--- src/rtl/inst_mem_pkg.sv ---
// Shared definitions for the instruction-memory blocks: the program-loader
// state encoding used by the write-port arbiter in front of inst_control.
package inst_mem_pkg;

   // Loader state: IDLE owns the port for the host, LOAD owns it for the
   // stream, DONE is a single announcement cycle before returning to IDLE.
   typedef enum logic [1:0] {
      IDLE = 2'd0,
      LOAD = 2'd1,
      DONE = 2'd2
   } ld_state_e;

endpackage : inst_mem_pkg

--- src/rtl/inst_mem_load_arbiter.sv ---
// Instruction-memory write-port arbiter. Host CSR writes get the port while
// the loader is idle; a streaming load (valid/ready) owns it while running.
// The write port is fully registered. When a load completes, the block can
// optionally pulse the core start.
module inst_mem_load_arbiter
   import inst_mem_pkg::*;
#(
   parameter  int RegAddrWidth     = 32,
   parameter  int InstMemDepth     = 128,
   localparam int InstMemAddrWidth = $clog2(InstMemDepth)
) (
   input  logic                    clk_i,
   input  logic                    rst_i,
   input  logic                    clr_i,

   input  logic                    host_wr_en_i,
   input  logic [RegAddrWidth-1:0] host_wr_addr_i,
   input  logic [RegAddrWidth-1:0] host_wr_data_i,
   output logic                    host_wr_ready_o,

   input  logic                    ld_start_i,
   input  logic [RegAddrWidth-1:0] ld_base_addr_i,
   input  logic [RegAddrWidth-1:0] ld_len_i,
   input  logic                    ld_auto_run_i,
   input  logic                    core_busy_i,

   input  logic                    s_valid_i,
   input  logic [RegAddrWidth-1:0] s_data_i,
   output logic                    s_ready_o,

   output logic                    inst_wr_en_o,
   output logic [RegAddrWidth-1:0] inst_wr_addr_o,
   output logic [RegAddrWidth-1:0] inst_wr_data_o,

   output logic                    core_start_o,
   output logic                    ld_busy_o,
   output logic                    ld_done_o,
   output logic                    ld_err_o
);

   // Keeps only the word-index bits of an address, i.e. the zero-extended
   // memory index. Masking instead of slicing keeps every input bit in use.
   localparam logic [RegAddrWidth-1:0] AddrMask =
      RegAddrWidth'((1 << InstMemAddrWidth) - 1);

   // Depth widened by one bit so base+len can be compared without wrapping.
   localparam logic [RegAddrWidth:0] DepthExt = (RegAddrWidth + 1)'(InstMemDepth);

   ld_state_e               r_state;
   logic [RegAddrWidth-1:0] r_base;
   logic [RegAddrWidth-1:0] r_len;
   logic [RegAddrWidth-1:0] r_count;
   logic                    r_autoRun;

   logic                    r_wrEn;
   logic [RegAddrWidth-1:0] r_wrAddr;
   logic [RegAddrWidth-1:0] r_wrData;
   logic                    r_coreStart;
   logic                    r_busy;
   logic                    r_done;
   logic                    r_err;

   logic [RegAddrWidth:0]   w_loadEnd;
   logic                    w_outOfRange;
   logic                    w_lenZero;
   logic                    w_lastBeat;
   logic                    w_beatTaken;
   logic [RegAddrWidth-1:0] w_beatAddr;
   logic [RegAddrWidth-1:0] w_hostAddr;

   // Load range check, computed one bit wider so that a huge base or length
   // can never wrap around and pass.
   assign w_loadEnd    = {1'b0, ld_base_addr_i} + {1'b0, ld_len_i};
   assign w_outOfRange = (w_loadEnd > DepthExt);
   assign w_lenZero    = (ld_len_i == '0);

   // Stream bookkeeping. A beat counts only when the stream is actually
   // ready, which also excludes the clear cycle.
   assign w_lastBeat  = (r_count == (r_len - RegAddrWidth'(1)));
   assign w_beatTaken = s_valid_i && s_ready_o;
   assign w_beatAddr  = (r_base + r_count) & AddrMask;
   assign w_hostAddr  = host_wr_addr_i & AddrMask;

   // Ready signals follow the state only, so neither side can see a
   // combinational path from its own request to its ready. A clear takes
   // stream ready down in the same cycle, so no beat slips in while aborting.
   assign host_wr_ready_o = (r_state == IDLE);
   assign s_ready_o       = (r_state == LOAD) && !clr_i;

   assign inst_wr_en_o   = r_wrEn;
   assign inst_wr_addr_o = r_wrAddr;
   assign inst_wr_data_o = r_wrData;
   assign core_start_o   = r_coreStart;
   assign ld_busy_o      = r_busy;
   assign ld_done_o      = r_done;
   assign ld_err_o       = r_err;

   // Loader FSM with its counters and the registered write port / status
   // outputs, all updated together so each pulse lines up with its state.
   always_ff @(posedge clk_i or posedge rst_i) begin
      if (rst_i) begin
         r_state     <= IDLE;
         r_base      <= '0;
         r_len       <= '0;
         r_count     <= '0;
         r_autoRun   <= 1'b0;
         r_wrEn      <= 1'b0;
         r_wrAddr    <= '0;
         r_wrData    <= '0;
         r_coreStart <= 1'b0;
         r_busy      <= 1'b0;
         r_done      <= 1'b0;
         r_err       <= 1'b0;
      end else if (clr_i) begin
         r_state     <= IDLE;
         r_base      <= '0;
         r_len       <= '0;
         r_count     <= '0;
         r_autoRun   <= 1'b0;
         r_wrEn      <= 1'b0;
         r_wrAddr    <= '0;
         r_wrData    <= '0;
         r_coreStart <= 1'b0;
         r_busy      <= 1'b0;
         r_done      <= 1'b0;
         r_err       <= 1'b0;
      end else begin
         r_wrEn      <= 1'b0;
         r_coreStart <= 1'b0;
         r_done      <= 1'b0;

         case (r_state)
            IDLE: begin
               if (host_wr_en_i) begin
                  r_wrEn   <= 1'b1;
                  r_wrAddr <= w_hostAddr;
                  r_wrData <= host_wr_data_i;
               end
               if (ld_start_i) begin
                  if (core_busy_i || w_outOfRange) begin
                     r_err <= 1'b1;
                  end else begin
                     r_base    <= ld_base_addr_i;
                     r_len     <= ld_len_i;
                     r_autoRun <= ld_auto_run_i;
                     r_count   <= '0;
                     r_err     <= 1'b0;
                     if (w_lenZero) begin
                        r_state     <= DONE;
                        r_done      <= 1'b1;
                        r_coreStart <= ld_auto_run_i;
                     end else begin
                        r_state <= LOAD;
                        r_busy  <= 1'b1;
                     end
                  end
               end
            end

            LOAD: begin
               if (w_beatTaken) begin
                  r_wrEn   <= 1'b1;
                  r_wrAddr <= w_beatAddr;
                  r_wrData <= s_data_i;
                  r_count  <= r_count + RegAddrWidth'(1);
                  if (w_lastBeat) begin
                     r_state     <= DONE;
                     r_busy      <= 1'b0;
                     r_done      <= 1'b1;
                     r_coreStart <= r_autoRun;
                  end
               end
            end

            DONE: begin
               r_state <= IDLE;
            end

            default: begin
               r_state <= IDLE;
               r_busy  <= 1'b0;
            end
         endcase
      end
   end

endmodule : inst_mem_load_arbiter

--- config.mk ---
export PLATFORM = ihp-sg13g2
export DESIGN_NAME = inst_mem_load_arbiter
export DESIGN_NICKNAME = d
export VERILOG_FILES = /design/src/rtl/inst_mem_pkg.sv /design/src/rtl/inst_mem_load_arbiter.sv
export SDC_FILE = /design/constraint.sdc
export NUM_CORES = 1
export LEC_CHECK = 0
export ABC_AREA = 1
export BUFFER_PORTS_ARGS = -buffer_cell sg13g2_buf_2
export CORE_MARGIN = 20
export CORE_UTILIZATION = 35
export DETAILED_ROUTE_END_ITERATION = 6
export RECOVER_POWER = 100
export SYNTH_ARGS = -nofsm -noshare
export SYNTH_HDL_FRONTEND = slang
export SYNTH_SLANG_ARGS = --single-unit
--- constraint.sdc ---
create_clock -name clk_i -period 5 [get_ports clk_i]
set_input_delay 0.75 -clock clk_i [delete_from_list [all_inputs] [get_ports clk_i]]
set_output_delay 0.75 -clock clk_i [all_outputs]
set_load 0.005 [all_outputs]
--- ihp-sg13g2_excerpts/config.mk ---
# Excerpt of ihp-sg13g2/config.mk
# The design's config.mk overrides what is set with ?=.
export DONT_USE_CELLS += \
sg13g2_lgcp_1 \
sg13g2_sighold \
sg13g2_slgcp_1 \
sg13g2_dfrbp_2
export IO_PLACER_V ?= Metal2
export IO_PLACER_H ?= Metal3
export MIN_ROUTING_LAYER    ?= Metal2
export MAX_ROUTING_LAYER    ?= Metal5
--- ihp-sg13g2_excerpts/tech.lef ---
# Excerpt of ihp-sg13g2/lef/sg13g2_tech.lef
LAYER Metal2
  TYPE ROUTING ;
  DIRECTION VERTICAL ;
  PITCH 0.48 ;
  WIDTH 0.20 ;
END Metal2
LAYER Metal3
  TYPE ROUTING ;
  DIRECTION HORIZONTAL ;
  PITCH 0.42 ;
  WIDTH 0.20 ;
END Metal3
LAYER Metal4
  TYPE ROUTING ;
  DIRECTION VERTICAL ;
  PITCH 0.48 ;
  WIDTH 0.20 ;
END Metal4
LAYER Metal5
  TYPE ROUTING ;
  DIRECTION HORIZONTAL ;
  PITCH 0.42 ;
  WIDTH 0.20 ;
END Metal5
# Excerpt of ihp-sg13g2/lef/sg13g2_stdcell.lef
SITE CoreSite
  CLASS CORE ;
  SIZE 0.48 BY 3.78 ;
END CoreSite
--- ihp-sg13g2_excerpts/setRC.tcl ---
# Excerpt of ihp-sg13g2/setRC.tcl
# Resistance in kohm and capacitance in pF, per um of wire. Final timing uses extracted values instead.
set_layer_rc -layer Metal2 -resistance 2.53519E-03 -capacitance 1.69121E-04
set_layer_rc -layer Metal3 -resistance 1.54329E-03 -capacitance 1.82832E-04
set_layer_rc -layer Metal4 -resistance 6.31424E-04 -capacitance 1.66454E-04
set_layer_rc -layer Metal5 -resistance 6.84051E-04 -capacitance 8.57431E-05
set_wire_rc -signal -resistance 2.07259E-03 -capacitance 1.73072E-04
set_wire_rc -clock -resistance 2.48603E-03 -capacitance 1.44812E-04
--- ihp-sg13g2_excerpts/cells.lib ---
/* An excerpt, not the whole library; the values are those that the flow read. It holds, for a
   selection of cell families, the type with the most instances after synthesis of the first run.
   Some cells of the worst setup path after layout of the first run are included. Some of that
   path's arcs have their delay table, with only the index points near the path's slews and loads.
   The other tables are samples, cut to their first index points. Everything else is left out. */
/* ihp-sg13g2/lib/sg13g2_stdcell_typ_1p20V_25C.lib */
library (sg13g2_stdcell_typ_1p20V_25C) {
  delay_model : table_lookup;
  capacitive_load_unit (1,pf);
  leakage_power_unit : "1pW";
  time_unit : "1ns";
  voltage_unit : "1V";
  nom_temperature : 25;
  nom_voltage : 1.2;
  operating_conditions (sg13g2_stdcell_typ_1p20V_25C) {
    process : 1;
    temperature : 25;
    voltage : 1.2;
  }
  lu_table_template (TIMING_DELAY_7x7ds1) {
    variable_1 : input_net_transition;
    variable_2 : total_output_net_capacitance;
  }
  power_lut_template (passive_POWER_7x1ds1) {
    variable_1 : input_transition_time;
  }
  cell (sg13g2_a21oi_1) {
    area : 9.072;
    pin (Y) {
      direction : "output";
      function : "!((A1*A2)+B1)";
      timing () {
        related_pin : "A1";
        timing_sense : negative_unate;
        timing_type : combinational;
        cell_rise (TIMING_DELAY_7x7ds1) {
          index_1 ("0.0966, 0.174");
          index_2 ("0.001, 0.0234");
          values ( \
            "0.0726478, 0.211162", \
            "0.0867366, 0.238452" \
          );
        }
      }
    }
    pin (A1) {
      direction : "input";
      capacitance : 0.00301392;
    }
    pin (A2) {
      direction : "input";
      capacitance : 0.00304949;
    }
    pin (B1) {
      direction : "input";
      capacitance : 0.00287829;
    }
  }
  cell (sg13g2_dfrbpq_1) {
    area : 48.9888;
    cell_leakage_power : 510.516;
    pin (Q) {
      direction : "output";
      function : "IQ";
      timing () {
        related_pin : "CLK";
        timing_sense : non_unate;
        timing_type : rising_edge;
        cell_fall (TIMING_DELAY_7x7ds1) {
          index_1 ("0.0186, 0.0966");
          index_2 ("0.0234, 0.039");
          values ( \
            "0.209118, 0.243731", \
            "0.246853, 0.281603" \
          );
        }
      }
    }
    pin (CLK) {
      direction : "input";
      capacitance : 0.00276968;
      internal_power () {
        rise_power (passive_POWER_7x1ds1) {
          index_1 ("0.0186, 0.0966");
          values ( \
            "0.0110468, 0.0106605" \
          );
        }
      }
    }
    pin (D) {
      direction : "input";
      capacitance : 0.00141962;
    }
    pin (RESET_B) {
      direction : "input";
      capacitance : 0.00508666;
    }
    ff (IQ,IQN) {
      clear : "RESET_B'";
      clocked_on : "CLK";
      next_state : "D";
    }
  }
  cell (sg13g2_inv_1) {
    area : 5.4432;
    cell_leakage_power : 63.0032;
    pin (Y) {
      direction : "output";
      function : "!(A)";
    }
    pin (A) {
      direction : "input";
      capacitance : 0.00286745;
    }
  }
  cell (sg13g2_nand2_1) {
    area : 7.2576;
    cell_leakage_power : 81.2456;
    pin (Y) {
      direction : "output";
      function : "!(A*B)";
    }
    pin (A) {
      direction : "input";
      capacitance : 0.00288593;
    }
    pin (B) {
      direction : "input";
      capacitance : 0.00297812;
    }
  }
  cell (sg13g2_nand2_2) {
    area : 10.8864;
    pin (Y) {
      direction : "output";
      function : "!(A*B)";
      timing () {
        related_pin : "A";
        timing_sense : negative_unate;
        timing_type : combinational;
        cell_fall (TIMING_DELAY_7x7ds1) {
          index_1 ("0.0186, 0.0966");
          index_2 ("0.001, 0.0468");
          values ( \
            "0.027759, 0.128487", \
            "0.0486642, 0.169885" \
          );
        }
      }
    }
    pin (A) {
      direction : "input";
      capacitance : 0.00559162;
    }
    pin (B) {
      direction : "input";
      capacitance : 0.00571313;
    }
  }
  cell (sg13g2_nor2_1) {
    area : 7.2576;
    cell_leakage_power : 82.9235;
    pin (Y) {
      direction : "output";
      function : "!(A+B)";
    }
    pin (A) {
      direction : "input";
      capacitance : 0.00304068;
    }
    pin (B) {
      direction : "input";
      capacitance : 0.00291906;
    }
  }
  cell (sg13g2_nor2b_2) {
    area : 12.7008;
    pin (Y) {
      direction : "output";
      function : "!(A+!B_N)";
      timing () {
        related_pin : "B_N";
        timing_sense : positive_unate;
        timing_type : combinational;
        cell_rise (TIMING_DELAY_7x7ds1) {
          index_1 ("0.174, 0.3294");
          index_2 ("0.001, 0.0468");
          values ( \
            "0.14183, 0.278166", \
            "0.178896, 0.316831" \
          );
        }
      }
    }
    pin (A) {
      direction : "input";
      capacitance : 0.00567165;
    }
    pin (B_N) {
      direction : "input";
      capacitance : 0.00268047;
    }
  }
}
Word-level counts from Yosys, hierarchy flattened
Index checks and enable logic that the tools add are counted.
- logic and storage cells: 104
- memories: 0
- latch bits: 0
- RAM bits: 0
- output and inout port bits: 71
- memory bits (read-only): 0
- register bits after elaboration: 143
- input port bits: 168
- reduce and logical (&&, ||, !) cells: 15
- shift operators: 0
- magnitude comparators: 1
- add/sub/neg operators: 4
- mux-type cells: 61
- equality and inequality tests: 11
- $mul: 0
- divide/modulo/power cells: 0
- bitwise logic cells: 0
- operators by type and width (operator ; number):
    $mux W32 ; 14
    $pmux W32 S2 ; 3
    $add A32 B32 Y33 ; 1
    $gt A33 B8 Y1 const B ; 1
    $add A32 B1 Y32 const B ; 1
    $eq A32 B32 Y1 ; 1
    $logic_not A32 Y1 ; 1
    $sub A32 B1 Y32 const B ; 1
    $mux W1 ; 29
    $mux W7 ; 4
    $ne A3 B3 Y1 const B ; 5
    $mux W2 ; 6
    $reduce_and A4 Y1 ; 2
    $add A7 B7 Y7 ; 1
    $pmux W1 S2 ; 3
    $reduce_and A3 Y1 ; 2
    $reduce_and A6 Y1 ; 1
    $ne A2 B2 Y1 const B ; 2
    $pmux W2 S2 ; 1
    $reduce_bool A2 Y1 ; 2
    $ne A3 B2 Y1 const B ; 1
    $pmux W1 S3 ; 1
    $reduce_bool A3 Y1 ; 1
    $eq A2 B1 Y1 const B ; 1
    6 further kinds ; 7

Logic depth before layout (Yosys ltp)
Gate-level depths: netlist of the first run.
- depth in word-level cells: 7
- gate-level depth with buffers: 38
- gate-level depth less buffers: 37

Least setup slack after synthesis of the first run
No wires, ideal clock.
- path kind: input -> register
- start: in ld_base_addr_i[0]
- end: reg r_len[29]
- required time: 4881 ps
- library setup time: 119 ps
- path buffers: 2
- data arrival time: 3034 ps
- setup slack: 1847 ps
- stages: 35
- path through: nand2_1 > o21ai_1 > nand2_1 > nand3_1 > nand3_1 > nand2_1 > nand3_1 > nand2_1 > nand3_1 > nand2_1 > nand3_1 > nand2_1 > nand3_1 > nand2_1 > nand2_1 > nand2_1 > nand2_1 > nand2_1 > nand2_1 > nand2_1 > nand2_1 > nand2_1 > nor2_1 > nor2b_1 > nand2_1 > nor2_1 > nand2_1 > nor2b_1 > nand2_1 > inv_2 > nand2_2 > nand2_1 > buf_4 > buf_4 > nor2_1
- longest elaborated chain between the ends: 5
- RTL lines (item ; line ; RTL):
    start: declaration ; inst_mem_load_arbiter.sv:22 ; input logic [RegAddrWidth-1:0] ld_base_addr_i,
    $add A32 B32 Y33 ; inst_mem_load_arbiter.sv:73 ; assign w_loadEnd = {1'b0, ld_base_addr_i} + {1'b0, ld_len_i};
    $gt A33 B8 Y1 ; inst_mem_load_arbiter.sv:74 ; assign w_outOfRange = (w_loadEnd > DepthExt);
    $logic_or A1 B1 Y1 ; inst_mem_load_arbiter.sv:140 ; if (core_busy_i || w_outOfRange) begin
    $ne A2 B2 Y1 (no line) ; n/a ;
    $reduce_and A3 Y1 (no line) ; n/a ;
    end signal: assignment ; inst_mem_load_arbiter.sv:144 ; r_len <= ld_len_i;
    end: declaration ; inst_mem_load_arbiter.sv:51 ; logic [RegAddrWidth-1:0] r_len;
Every way passes these cells.
A chain may end at the register's enable or synchronous reset.

Final worst setup path of the first run
- start: reg r_len[1]
- end: reg r_busy (netlist: ld_busy_o)
- longest elaborated chain between the ends: 4
- RTL lines (item ; line ; RTL):
    $sub A32 B1 Y32 ; inst_mem_load_arbiter.sv:79 ; assign w_lastBeat = (r_count == (r_len - RegAddrWidth'(1)));
    $eq A32 B32 Y1 ; inst_mem_load_arbiter.sv:79 ;
    $ne A3 B3 Y1 (no line) ; n/a ;
    $reduce_and A6 Y1 (no line) ; n/a ;
    end signal: assignment ; inst_mem_load_arbiter.sv:111 ; r_busy <= 1'b0;
    end signal: assignment ; inst_mem_load_arbiter.sv:124 ; r_busy <= 1'b0;
    end signal: assignment ; inst_mem_load_arbiter.sv:154 ; r_busy <= 1'b1;
    end: declaration ; inst_mem_load_arbiter.sv:59 ; logic r_busy;
Every way passes these cells.

Cells and area after synthesis of the first run, for the excerpt's cell types
- cells by type (cell type ; number ; area of all instances (um^2)):
    nand2_1 ; 371 ; 2692.6
    inv_1 ; 150 ; 816.5
    nor2_1 ; 137 ; 994.3
    dfrbpq_1 ; 118 ; 5780.7
    a21oi_1 ; 39 ; 353.8
    nand2_2 ; 16 ; 174.2
    nor2b_2 ; 1 ; 12.7
    other types (21) ; 447 ; 4405.4
    total ; 1279 ; 15230.1

Cell delays on the worst setup path of the routed design of the first run
Extracted parasitics: loads include the wires, and delays are computed at the effective capacitance, not at the whole load.
- path kind: register -> register
- clock arrival at the launching flip-flop: 0.3690 ns
- arcs (cell type ; arc ; edge in and out ; input wire delay (ns) ; input transition (ns) ; fanout ; output load (pF) ; arc delay (ns)):
    dfrbpq_1 ; CLK to Q ; rise to fall ; 0.0000 ; 0.0232 ; 4 ; 0.0245 ; 0.2135
    nor2_2 ; B to Y ; fall to rise ; 0.0003 ; 0.0809 ; 3 ; 0.0112 ; 0.0834
    nand4_1 ; A to Y ; rise to fall ; 0.0000 ; 0.0708 ; 3 ; 0.0139 ; 0.1806
    nor3_1 ; C to Y ; fall to rise ; 0.0002 ; 0.1841 ; 3 ; 0.0189 ; 0.2749
    nand4_1 ; A to Y ; rise to fall ; 0.0003 ; 0.2774 ; 4 ; 0.0200 ; 0.3090
    nor3_1 ; C to Y ; fall to rise ; 0.0004 ; 0.2797 ; 3 ; 0.0128 ; 0.2412
    nand4_1 ; A to Y ; rise to fall ; 0.0001 ; 0.2224 ; 3 ; 0.0140 ; 0.2323
    nor3_1 ; C to Y ; fall to rise ; 0.0003 ; 0.2055 ; 3 ; 0.0119 ; 0.2117
    nand4_1 ; A to Y ; rise to fall ; 0.0001 ; 0.2003 ; 3 ; 0.0141 ; 0.2269
    nor3_1 ; C to Y ; fall to rise ; 0.0001 ; 0.2027 ; 3 ; 0.0152 ; 0.2435
    nand4_1 ; A to Y ; rise to fall ; 0.0003 ; 0.2371 ; 5 ; 0.0264 ; 0.3510
    nor2_2 ; B to Y ; fall to rise ; 0.0004 ; 0.3272 ; 2 ; 0.0072 ; 0.1119
    nand3_1 ; A to Y ; rise to fall ; 0.0000 ; 0.0932 ; 3 ; 0.0140 ; 0.1533
    nor2_2 ; B to Y ; fall to rise ; 0.0002 ; 0.1408 ; 2 ; 0.0073 ; 0.0833
    nand3_1 ; A to Y ; rise to fall ; 0.0000 ; 0.0664 ; 3 ; 0.0140 ; 0.1428
    nand2_2 ; A to Y ; fall to rise ; 0.0002 ; 0.1387 ; 1 ; 0.0073 ; 0.0581
    nand2_2 ; A to Y ; rise to fall ; 0.0001 ; 0.0459 ; 1 ; 0.0065 ; 0.0480
    nor2_2 ; A to Y ; fall to rise ; 0.0001 ; 0.0357 ; 1 ; 0.0037 ; 0.0527
    nand4_1 ; B to Y ; rise to fall ; 0.0000 ; 0.0384 ; 2 ; 0.0074 ; 0.1288
    a21oi_1 ; A1 to Y ; fall to rise ; 0.0001 ; 0.1204 ; 4 ; 0.0210 ; 0.2039
    nor2b_2 ; B_N to Y ; rise to rise ; 0.0003 ; 0.2018 ; 1 ; 0.0085 ; 0.1708
    nand2_2 ; A to Y ; rise to fall ; 0.0001 ; 0.0622 ; 2 ; 0.0069 ; 0.0540
    nand2_1 ; B to Y ; fall to rise ; 0.0000 ; 0.0682 ; 1 ; 0.0022 ; 0.0469
- data arrival time: 4.1954 ns
- required time: 5.2445 ns
- setup slack: 1.0491 ns

==> flow_summary_export.csv, run 1 <==
group,metric,value,unit
run_status,status,"finished, violations left",
run_status,violations,"max-fanout violations",
route,num_vias,8391,
route,routedWlPerCell,21.9,um
setup_path,crit_start,"r_len[1]",
floorplanning,dieWidth,249,um
setup_path,crit_fanout,5,
timing,rsz0062_at_grt,"false",
global_routing,track_usage,7.22,%
synth,synth-seq-cells,118,
route,dr.first_iter.drc_count,343,
timing,finalCritPeriodShare,79.0,%
placement,place_congestion,0.584,
floorplanning,fp.dieArea,0.0618,mm2
cells_and_area,antenna_cells,0,
synth,synth_ff_type,"dfrbpq_1",
cells_and_area,syn2layout_area_growth,20.8,%
floorplanning,die_h,249,um
route,drc_errors,0,
global_routing,grt_overflow,0,
synth,synth_top_cell_area_share,38.0,%
route,drt_first_pass_iters,4,
timing,tns,0,ns
cts,holdBufCountCts,0,
setup_path,cp-end-kind,"register",
route,vias_per_cell,5.43,
synth,syn_inst,1279,
floorplanning,taps,0,
setup_path,start_kind,"register",
cts,clock-sinks,118,
synth,synth_seq_area_share,38.0,%
cts,root_buffer,"buf_8",
power,cellLeakagePower,1.59,uW
timing,setup_viol_count_final,0,
synth,synthTopCellsByArea,"dfrbpq_1 (38%), nand2_1 (18%), nor2_1 (6.5%), o21ai_1 (6.1%), nand3_1 (6.0%)",
worst_hold_path,min_from,"inst_wr_data_o[4]",
synth,synth_area,0.0152,mm2
floorplanning,io_pins,239,
placement,port_buffers,188,
power,power.density,156,mW/mm2
setup_path,r2r_start,"r_len[1]",
global_routing,grt_pass1_wl,52.8,mm
cts,htreeDepth,5,
placement,detailed_place_hpwl,27.7,mm
cells_and_area,drive_gt1_share,14.4,%
timing,hold_viol,0,
cts,cts_tree,"done",
timing,drv_slew,0,
cts,postCtsSetupBuffers,0,
route,antenna_left,0,
cts,clockBufferDepth,3,
floorplanning,num_rows,54,
timing,relSlewSlack,81.0,%
floorplanning,initial_core_util,35.8,%
synth,synth.avg_cell_area,11.9,um2
setup_path,crit_type,"reg2reg",
route,wl,33.9,mm
synth,yosysTopAreaCell,"dfrbpq_1",
timing,drv_fanout,1,
power,ir_worst_vdd,4.24,mV
worst_hold_path,hold_path_class,"reg2reg",
floorplanning,coreArea,0.0425,mm2
synth,yosys_warnings,1,
cells_and_area,final_net_count,1706,
synth,synthTopCellsByCount,"nand2_1 (371), inv_1 (150), nor2_1 (137)",
synth,yosysMostFrequentCell,"nand2_1",
cts,clock_latency,0.37,ns
timing,fin_crit,3.95,ns
global_routing,antenna_found_initial,0,
global_routing,grt_max_degree,17,
timing,hold-worst-slack,0.282,ns
timing,fmax,253,MHz
setup_path,arrival,4.20,ns
synth,yosysUniqueCellTypes,28,
timing,finClkSkew,0.0151,ns
timing,worst_pin_slew,0.477,ns
setup_path,cp.required,5.24,ns
cts,ctsResizeCount,0,
job,drv_cap,0,
global_routing,grt_pass1_vias,8439,
cts,cts_inserted_buffers,49,
cts,clk_pin_slew,0.02,ns
area by class of cell:
class                      instances  area, um2
timing repair buffer             245       2030
multi-input combinational        946       8010
sequential                       118       5780
clock inverter                    10       54.4
clock buffer                      49       1500
fill                            2733      24100
tie                               25        181
inverter                         153        838
path summary, 6_finish.rpt:
| kind | to | slack [ns] | depth (start not counted) |
|---|---|---|---|
| worst min register to register | inst_wr_data_o[4] | 0.28 | 2 |
| worst max register to register | ld_busy_o | 1.05 | 22 |
| worst min-delay path | inst_wr_data_o[4] | 0.28 | 2 |
| worst max-delay path | ld_busy_o | 1.05 | 22 |
| max in group asynchronous | r_len[27] | 3.17 | 7 |
| min in group asynchronous | inst_wr_data_o[21] | 0.64 | 2 |
cell families (layout without fill, tap and decap cells):
group                  after synthesis  in the layout  synth area share (%)
AND/OR/NAND/NOR                    757            757                  40.0
buffers and inverters              214            457                  9.09
AO/OA/AOI/OAI                      148            148                  8.99
flip-flops                         118            118                  38.0
XOR/XNOR                            41             41                  3.91
other                                1             25                0.0477
layer usage:
layer	vias to the layer above	wire length, um	part of all wire [%]	track usage, %
Metal4	0	428	1.3	0
Metal3	70	15200	45	11.8
Metal1	4593	-	-	-
Metal2	3728	18300	54	17.6
Metal5	-	0	0	0
layout by cell type (no fill, tap or decap), types with 15 or more instances in the layout:
master,n
nand4_1,16
buf_16,16
inv_1,160
nand2b_1,47
nand2_1,372
xnor2_1,32
nor2_1,139
buf_1,104
nand3_1,101
buf_8,33
dfrbpq_1,118
nor3_1,18
tielo,25
nor2b_1,17
a21oi_1,40
buf_2,141
o21ai_1,102
nand2_2,15
sequential cells by signal, indices dropped and copies added, names as in the netlist:
name / count
core_start_o: 1
inst_wr_addr_o: 7
inst_wr_data_o: 32
inst_wr_en_o: 1
ld_busy_o: 1
ld_done_o: 1
ld_err_o: 1
r_autoRun: 1
r_base: 7
r_count: 32
r_len: 32
r_state: 2
worst max-delay path: stages (launching register included):
cell      delay (ns)
dfrbpq_1        0.21
nor2_2          0.08
nand4_1         0.18
nor3_1          0.27
nand4_1         0.31
nor3_1          0.24
nand4_1         0.23
nor3_1          0.21
nand4_1         0.23
nor3_1          0.24
nand4_1         0.35
nor2_2          0.11
nand3_1         0.15
nor2_2          0.08
nand3_1         0.14
nand2_2         0.06
nand2_2         0.05
nor2_2          0.05
nand4_1         0.13
a21oi_1         0.20
nor2b_2         0.17
nand2_2         0.05
nand2_1         0.05
stage by stage:
stage	util [%]	setup slack [ns]	instances	total power [uW]	cell area, um2
after floorplan	-	1.85	1303	1460	15400
after detailed placement	39.9	1.03	1487	1550	17000
after global routing	43.3	0.556	1546	2960	18400
after CTS	43.6	1.41	1546	2890	18500
final	43.3	1.05	1546	2870	18400
after global placement	39.9	1.07	1487	1540	17000
report_power, final:
| part | switching, uW | total [uW] | internal, uW |
|---|---|---|---|
| Sequential | 7.70 | 1320 | 1310 |
| Combinational | 130 | 220 | 89.5 |
| Clock | 383 | 1340 | 952 |
Note: power is estimated with default switching activity, not from simulation.
==> run 2: changes to the inputs <==
==> constraint.sdc (replaced) <==
create_clock -name clk_i -period 3.2 [get_ports clk_i]
set_input_delay 0.48 -clock clk_i [delete_from_list [all_inputs] [get_ports clk_i]]
set_output_delay 0.48 -clock clk_i [all_outputs]
set_load 0.005 [all_outputs]
==> run 2 against run 1 <==
  * The run still ends with max-fanout violations unresolved
  * Global-route usage grew 0.064 points
  * Sequential power grew 55%
  * Worst setup slack lost 0.91 ns
  * Register-to-register slack lost 0.91 ns
  * Clock power grew 54%
  * First-iteration DRC count shrank 16%
  * Die area is the same
  * Clock-buffer cell count is the same
  * Cell count grew 3.8%
  * Non-clock buffer count grew 58
==> flow_summary_export.csv, run 2 (synthesis results as in run 1) <==
group,metric,value,unit
cells_and_area,final_area,0.0191,mm2
cts,root_buffer,"buf_8",
placement,preCtsSetupSlack,-0.0360,ns
timing,hold_viol,0,
cts,clockBufferDepth,3,
placement,place_inst,1535,
timing,relSlewSlack,81.9,%
run_status,status,"finished, violations left",
placement,place_congestion,0.583,
cells_and_area,layoutNonFillerInstCount,1604,
setup_path,slowest_delay,0.22,ns
route,vias_per_cell,5.28,
cts,htreeDepth,5,
cts,clock_latency,0.37,ns
timing,rsz0062_at_grt,"true",
setup_path,crit_fanout,4,
cells_and_area,multi_input_area,0.00814,mm2
route,drt_first_pass_iters,4,
setup_path,crit_cells,25,
global_routing,grt_overflow,0,
cells_and_area,syn2layout_area_growth,25.1,%
cts,clk_pin_slew,0.02,ns
global_routing,grt_max_degree,17,
global_routing,grt_pass1_wl,53.2,mm
timing,finClkSkew,0.00745,ns
cts,clock-sinks,118,
timing,hold-worst-slack,0.283,ns
cells_and_area,layout_commonest_cell,"nand2_1",
worst_hold_path,hold_path_class,"reg2reg",
floorplanning,taps,0,
timing,drv_slew,0,
route,dr.first_iter.drc_count,287,
setup_path,cp_slowest_cell,"nand4_1",
route,drc_errors,0,
floorplanning,initial_core_util,35.8,%
timing,fmax,327,MHz
setup_path,reg2regPathDepth,25,
floorplanning,die_h,249,um
run_status,violations,"max-fanout violations",
timing,fin_crit,3.06,ns
cts,cts_inserted_buffers,49,
setup_path,crit_type,"reg2reg",
floorplanning,io_pins,239,
route,num_vias,8477,
cells_and_area,antenna_cells,0,
power,power.density,235,mW/mm2
floorplanning,num_rows,54,
cells_and_area,final_net_count,1764,
timing,setup_viol_count_final,0,
power,ir_worst_vdd,3.74,mV
global_routing,track_usage,7.28,%
cells_and_area,mostFrequentLayoutCells,"nand2_1 (364), inv_1 (161), buf_1 (148), buf_2 (147), nor2_1 (127)",
route,antenna_left,0,
cells_and_area,drive_gt1_share,16.5,%
power,cellLeakagePower,1.55,uW
placement,port_buffers,188,
global_routing,grt_pass1_vias,8654,
setup_path,start_kind,"register",
job,drv_cap,0,
floorplanning,coreArea,0.0425,mm2
cts,cts_tree,"done",
route,routedWlPerCell,21.5,um
setup_path,critPathBufInv,1,
cells_and_area,seq_area,0.00578,mm2
cts,holdBufCountCts,0,
route,wl,34.4,mm
global_routing,antenna_found_initial,0,
setup_path,cp-end-kind,"register",
timing,finalCritPeriodShare,95.7,%
placement,place_area,0.0174,mm2
worst_hold_path,min_path_cells,2,
setup_path,arrival,3.31,ns
floorplanning,fp.dieArea,0.0618,mm2
cells_and_area,fillers,2758,
floorplanning,dieWidth,249,um
placement,detailed_place_hpwl,28.4,mm
setup_path,cp.required,3.45,ns
timing,drv_fanout,1,
timing,worst_pin_slew,0.454,ns
setup_path,crit_family,"simple AND/OR/NAND/NOR gates",
timing,finalWorstSetupSlack,0.138,ns
## run 2: cell type report
| type | count | share of cell area, % |
|---|---|---|
| Clock buffer | 49 | 7.89 |
| Clock inverter | 10 | 0.286 |
| Inverter | 153 | 4.39 |
| Multi-Input combinational cell | 946 | 42.7 |
| Sequential cell | 118 | 30.3 |
| Tie cell | 25 | 0.952 |
| Timing Repair Buffer | 303 | 13.4 |
## run 2: metrics by stage
step | util, % | power [uW] | setup TNS, ns
5_1_grt | 44.8 | 4630 | -7.81
2_1_floorplan | - | 2280 | 0
4_1_cts | 44.7 | 4510 | 0
3_3_place_gp | 41.0 | 2430 | -0.146
3_5_place_dp | 41.0 | 2430 | -0.844
6_report | 44.8 | 4480 | 0
## run 2: tightest hold or removal path: cells and delay by family (launching register included)
family	cells	cell delay [ns]
DFF	1	0.17
and+or+nand+nor	1	0.04
AOI/OAI and AO/OA	1	0.04
## run 2: what timing repair did
action	CTS	global route
setup endpoints to repair	0	73
resized for setup	0	27
setup buffers	0	12
## run 2: final timing paths
| check | to | slack, ns | startpoint |
|---|---|---|---|
| min reg2reg | inst_wr_data_o[31] | 0.28 | inst_wr_data_o[31] |
| max reg2reg | r_state[0] | 0.14 | r_len[1] |
| max | r_state[0] | 0.14 | r_len[1] |
| min in group asynchronous | r_count[10] | 0.43 | rst_i |
| min | inst_wr_data_o[31] | 0.28 | inst_wr_data_o[31] |
| max in group asynchronous | inst_wr_data_o[0] | 1.96 | rst_i |
## run 2: where the power goes
part,switching (uW),internal (uW)
clock network,581,1490
registers,11.5,2040
logic,206,149
## run 2: routing by layer
layer / vias up / wire length (um) / GRT usage (%)
Metal1: 4712 / - / -
Metal2: 3679 / 18900 / 17.8
Metal3: 86 / 15000 / 11.9
Metal4: 0 / 494 / 0.0355
Metal5: - / 0 / 0
==> run 3: changes to the inputs <==
--- a/config.mk
+++ b/config.mk
@@ -7,10 +7,11 @@
 export LEC_CHECK = 0
 export ABC_AREA = 1
 export BUFFER_PORTS_ARGS = -buffer_cell sg13g2_buf_2
+export CORE_ASPECT_RATIO = 0.75
 export CORE_MARGIN = 20
 export CORE_UTILIZATION = 35
 export DETAILED_ROUTE_END_ITERATION = 6
-export RECOVER_POWER = 100
+export RECOVER_POWER = 25
 export SYNTH_ARGS = -nofsm -noshare
 export SYNTH_HDL_FRONTEND = slang
 export SYNTH_SLANG_ARGS = --single-unit
==> run 3 against run 2 <==
  * The flow still finishes with violations (max-fanout violations)
  * Core utilization up 1.3 points
  * Combinational power up 12%
  * Flip-flop and latch count did not move
  * Sequential power barely moved
  * Power up 1.1%
  * Final area grew 3.4%
  * Worst hold slack is essentially flat
  * Largest cell class unchanged
  * Largest power group unchanged
==> flow_summary_export.csv, run 3 (synthesis results as in run 1) <==
group,metric,value,unit
worst_hold_path,hold_path_class,"reg2reg",
setup_path,r2r_start,"r_len[0]",
cts,cts_tree,"done",
cts,clk_pin_slew,0.02,ns
setup_path,start_kind,"register",
cts,cts_inserted_buffers,49,
cells_and_area,layout_commonest_cell,"nand2_1",
route,wl_metal3,17.3,mm
floorplanning,coreArea,0.0427,mm2
global_routing,track_usage,7.14,%
timing,finalCritPeriodShare,97.6,%
setup_path,slowest_delay,0.21,ns
cells_and_area,final_net_count,1790,
timing,drv_fanout,1,
route,wl,34.0,mm
cells_and_area,layoutNonFillerInstCount,1630,
placement,place_congestion,0.603,
setup_path,cp_slowest_cell,"nand4_1",
floorplanning,initial_core_util,35.6,%
route,routedWlPerCell,20.9,um
cells_and_area,antenna_cells,0,
timing,relSlewSlack,84.8,%
setup_path,reg2reg_slack,0.08,ns
global_routing,grt_pass1_wl,53.1,mm
global_routing,antenna_found_initial,0,
timing,fmax,320,MHz
setup_path,crit_start,"r_len[0]",
setup_path,arrival,3.37,ns
cells_and_area,seq_area,0.00579,mm2
setup_path,path_cells,"nor2_2 > nand4_1 > nor3_2 > nand4_1 > nor3_2 > nand4_1 > nor3_2 > nand4_1 > nor3_2 > nand4_1 > buf_2 > buf_4 > nand3_1 > nand2_1 > nor3_2 > nand3_1 > nor3_2 > nand4_1 > a21oi_2 > nor2b_2 > nand2_2 > nand2_1",
floorplanning,io_pins,239,
setup_path,reg2reg_to,"r_state[0]",
cts,clockBufferDepth,3,
floorplanning,die_h,221,um
power,power.density,230,mW/mm2
floorplanning,dieWidth,281,um
floorplanning,num_rows,47,
cells_and_area,drive_gt1_share,21.2,%
run_status,violations,"max-fanout violations",
global_routing,grt_pass1_vias,8788,
setup_path,crit_fanout,3,
job,drv_cap,0,
power,cellLeakagePower,1.55,uW
setup_path,cp-end-kind,"register",
cells_and_area,mostFrequentLayoutCells,"nand2_1 (354), buf_2 (187), inv_1 (159), buf_1 (122), dfrbpq_1 (114)",
cells_and_area,multi_input_area,0.00823,mm2
timing,fin_crit,3.12,ns
power,ir_worst_vdd,8.73,mV
cts,clock-sinks,118,
setup_path,endpoint,"r_state[0]",
floorplanning,fp.dieArea,0.0620,mm2
route,antenna_left,0,
timing,setup_viol_count_final,0,
placement,place_inst,1545,
timing,worst_pin_slew,0.382,ns
timing,tns,0,ns
timing,hold_viol,0,
timing,finClkSkew,0.00644,ns
cells_and_area,fillers,2666,
global_routing,grt_max_degree,17,
cts,htreeDepth,5,
route,drc_errors,0,
placement,detailed_place_hpwl,27.6,mm
floorplanning,taps,0,
setup_path,cp.required,3.45,ns
placement,port_buffers,188,
cells_and_area,syn2layout_area_growth,29.4,%
cts,clock_latency,0.37,ns
cts,root_buffer,"buf_8",
timing,drv_slew,0,
cts,holdBufCountCts,0,
route,dr.first_iter.drc_count,295,
setup_path,crit_type,"reg2reg",
global_routing,grt_overflow,0,
route,vias_per_cell,5.28,
route,num_vias,8611,
run_status,status,"finished, violations left",
timing,rsz0062_at_grt,"true",
setup_path,reg2regPathDepth,22,
route,drt_first_pass_iters,4,
route,drt-metal2-wl,16.3,mm
route,wl_metal4,374,um
run 3: cell types whose count changed in the layout (fill, tap and decap cells not counted), moves of 3 or more:
cell | before | now
dfrbpq_2 | 1 | 4
buf_4 | 5 | 2
nor2_1 | 127 | 113
nor2_2 | 23 | 37
nand2_2 | 23 | 33
dfrbpq_1 | 117 | 114
nand2_1 | 364 | 354
buf_16 | 16 | 19
buf_8 | 36 | 48
buf_1 | 148 | 122
buf_2 | 147 | 187
run 3: worst max-delay path: cells and delay by family, from the launching register on:
kind | cells | cell delay, ns
buffers and inverters | 2 | 0.21
DFF | 1 | 0.19
and+or+nand+nor | 19 | 2.50
AOI/OAI and AO/OA | 1 | 0.13
run 3: metal layers:
metal / up-vias / share of wire, % / track usage (%)
Metal5: - / 0 / 0
Metal2: 3773 / 48 / 15.4
Metal1: 4761 / - / -
Metal4: 0 / 1.1 / 0.0142
Metal3: 77 / 51 / 13.4
run 3: through the flow:
step	hold slack (ns)	util, %	setup slack [ns]	area [um2]	power (uW)
6_report	0.283	46.1	0.0758	19700	4530
5_1_grt	0.286	46.1	-0.172	19700	4680
4_1_cts	0.288	44.7	0.0754	19100	4520
3_5_place_dp	0.280	41.0	-0.138	17500	2440
3_3_place_gp	0.274	41.0	-0.0906	17500	2440
2_1_floorplan	0.265	-	0.317	15400	2280
run 3: timing repair:
item	CTS	global route
resized for setup	0	70
hold endpoints to repair	0	0
setup endpoints to repair	0	78
setup buffers	0	28
run 3: final cells by class:
| cell class | count | share of cell area, % |
|---|---|---|
| Clock buffer | 49 | 7.63 |
| Sequential cell | 118 | 29.4 |
| Inverter | 153 | 4.26 |
| Tie cell | 25 | 0.921 |
| Multi-Input combinational cell | 946 | 41.8 |
| Timing Repair Buffer | 329 | 15.7 |
| Clock inverter | 10 | 0.276 |
run 3: where the power goes:
| group | total [uW] | switching, uW | internal [uW] |
|---|---|---|---|
| Combinational | 397 | 217 | 180 |
| Sequential | 2060 | 12.5 | 2040 |
| Clock | 2080 | 587 | 1490 |
run 3: worst min path at each step:
stage                start  cells after the start           end
6_report         r_len[31]                      1     r_len[31]
3_3_place_gp     r_len[31]                      1     r_len[31]
5_1_grt              clr_i                      2     ld_done_o
3_5_place_dp     r_autoRun                      2  core_start_o
4_1_cts        r_count[16]                      2   r_count[16]
2_1_floorplan    r_len[31]                      1     r_len[31]
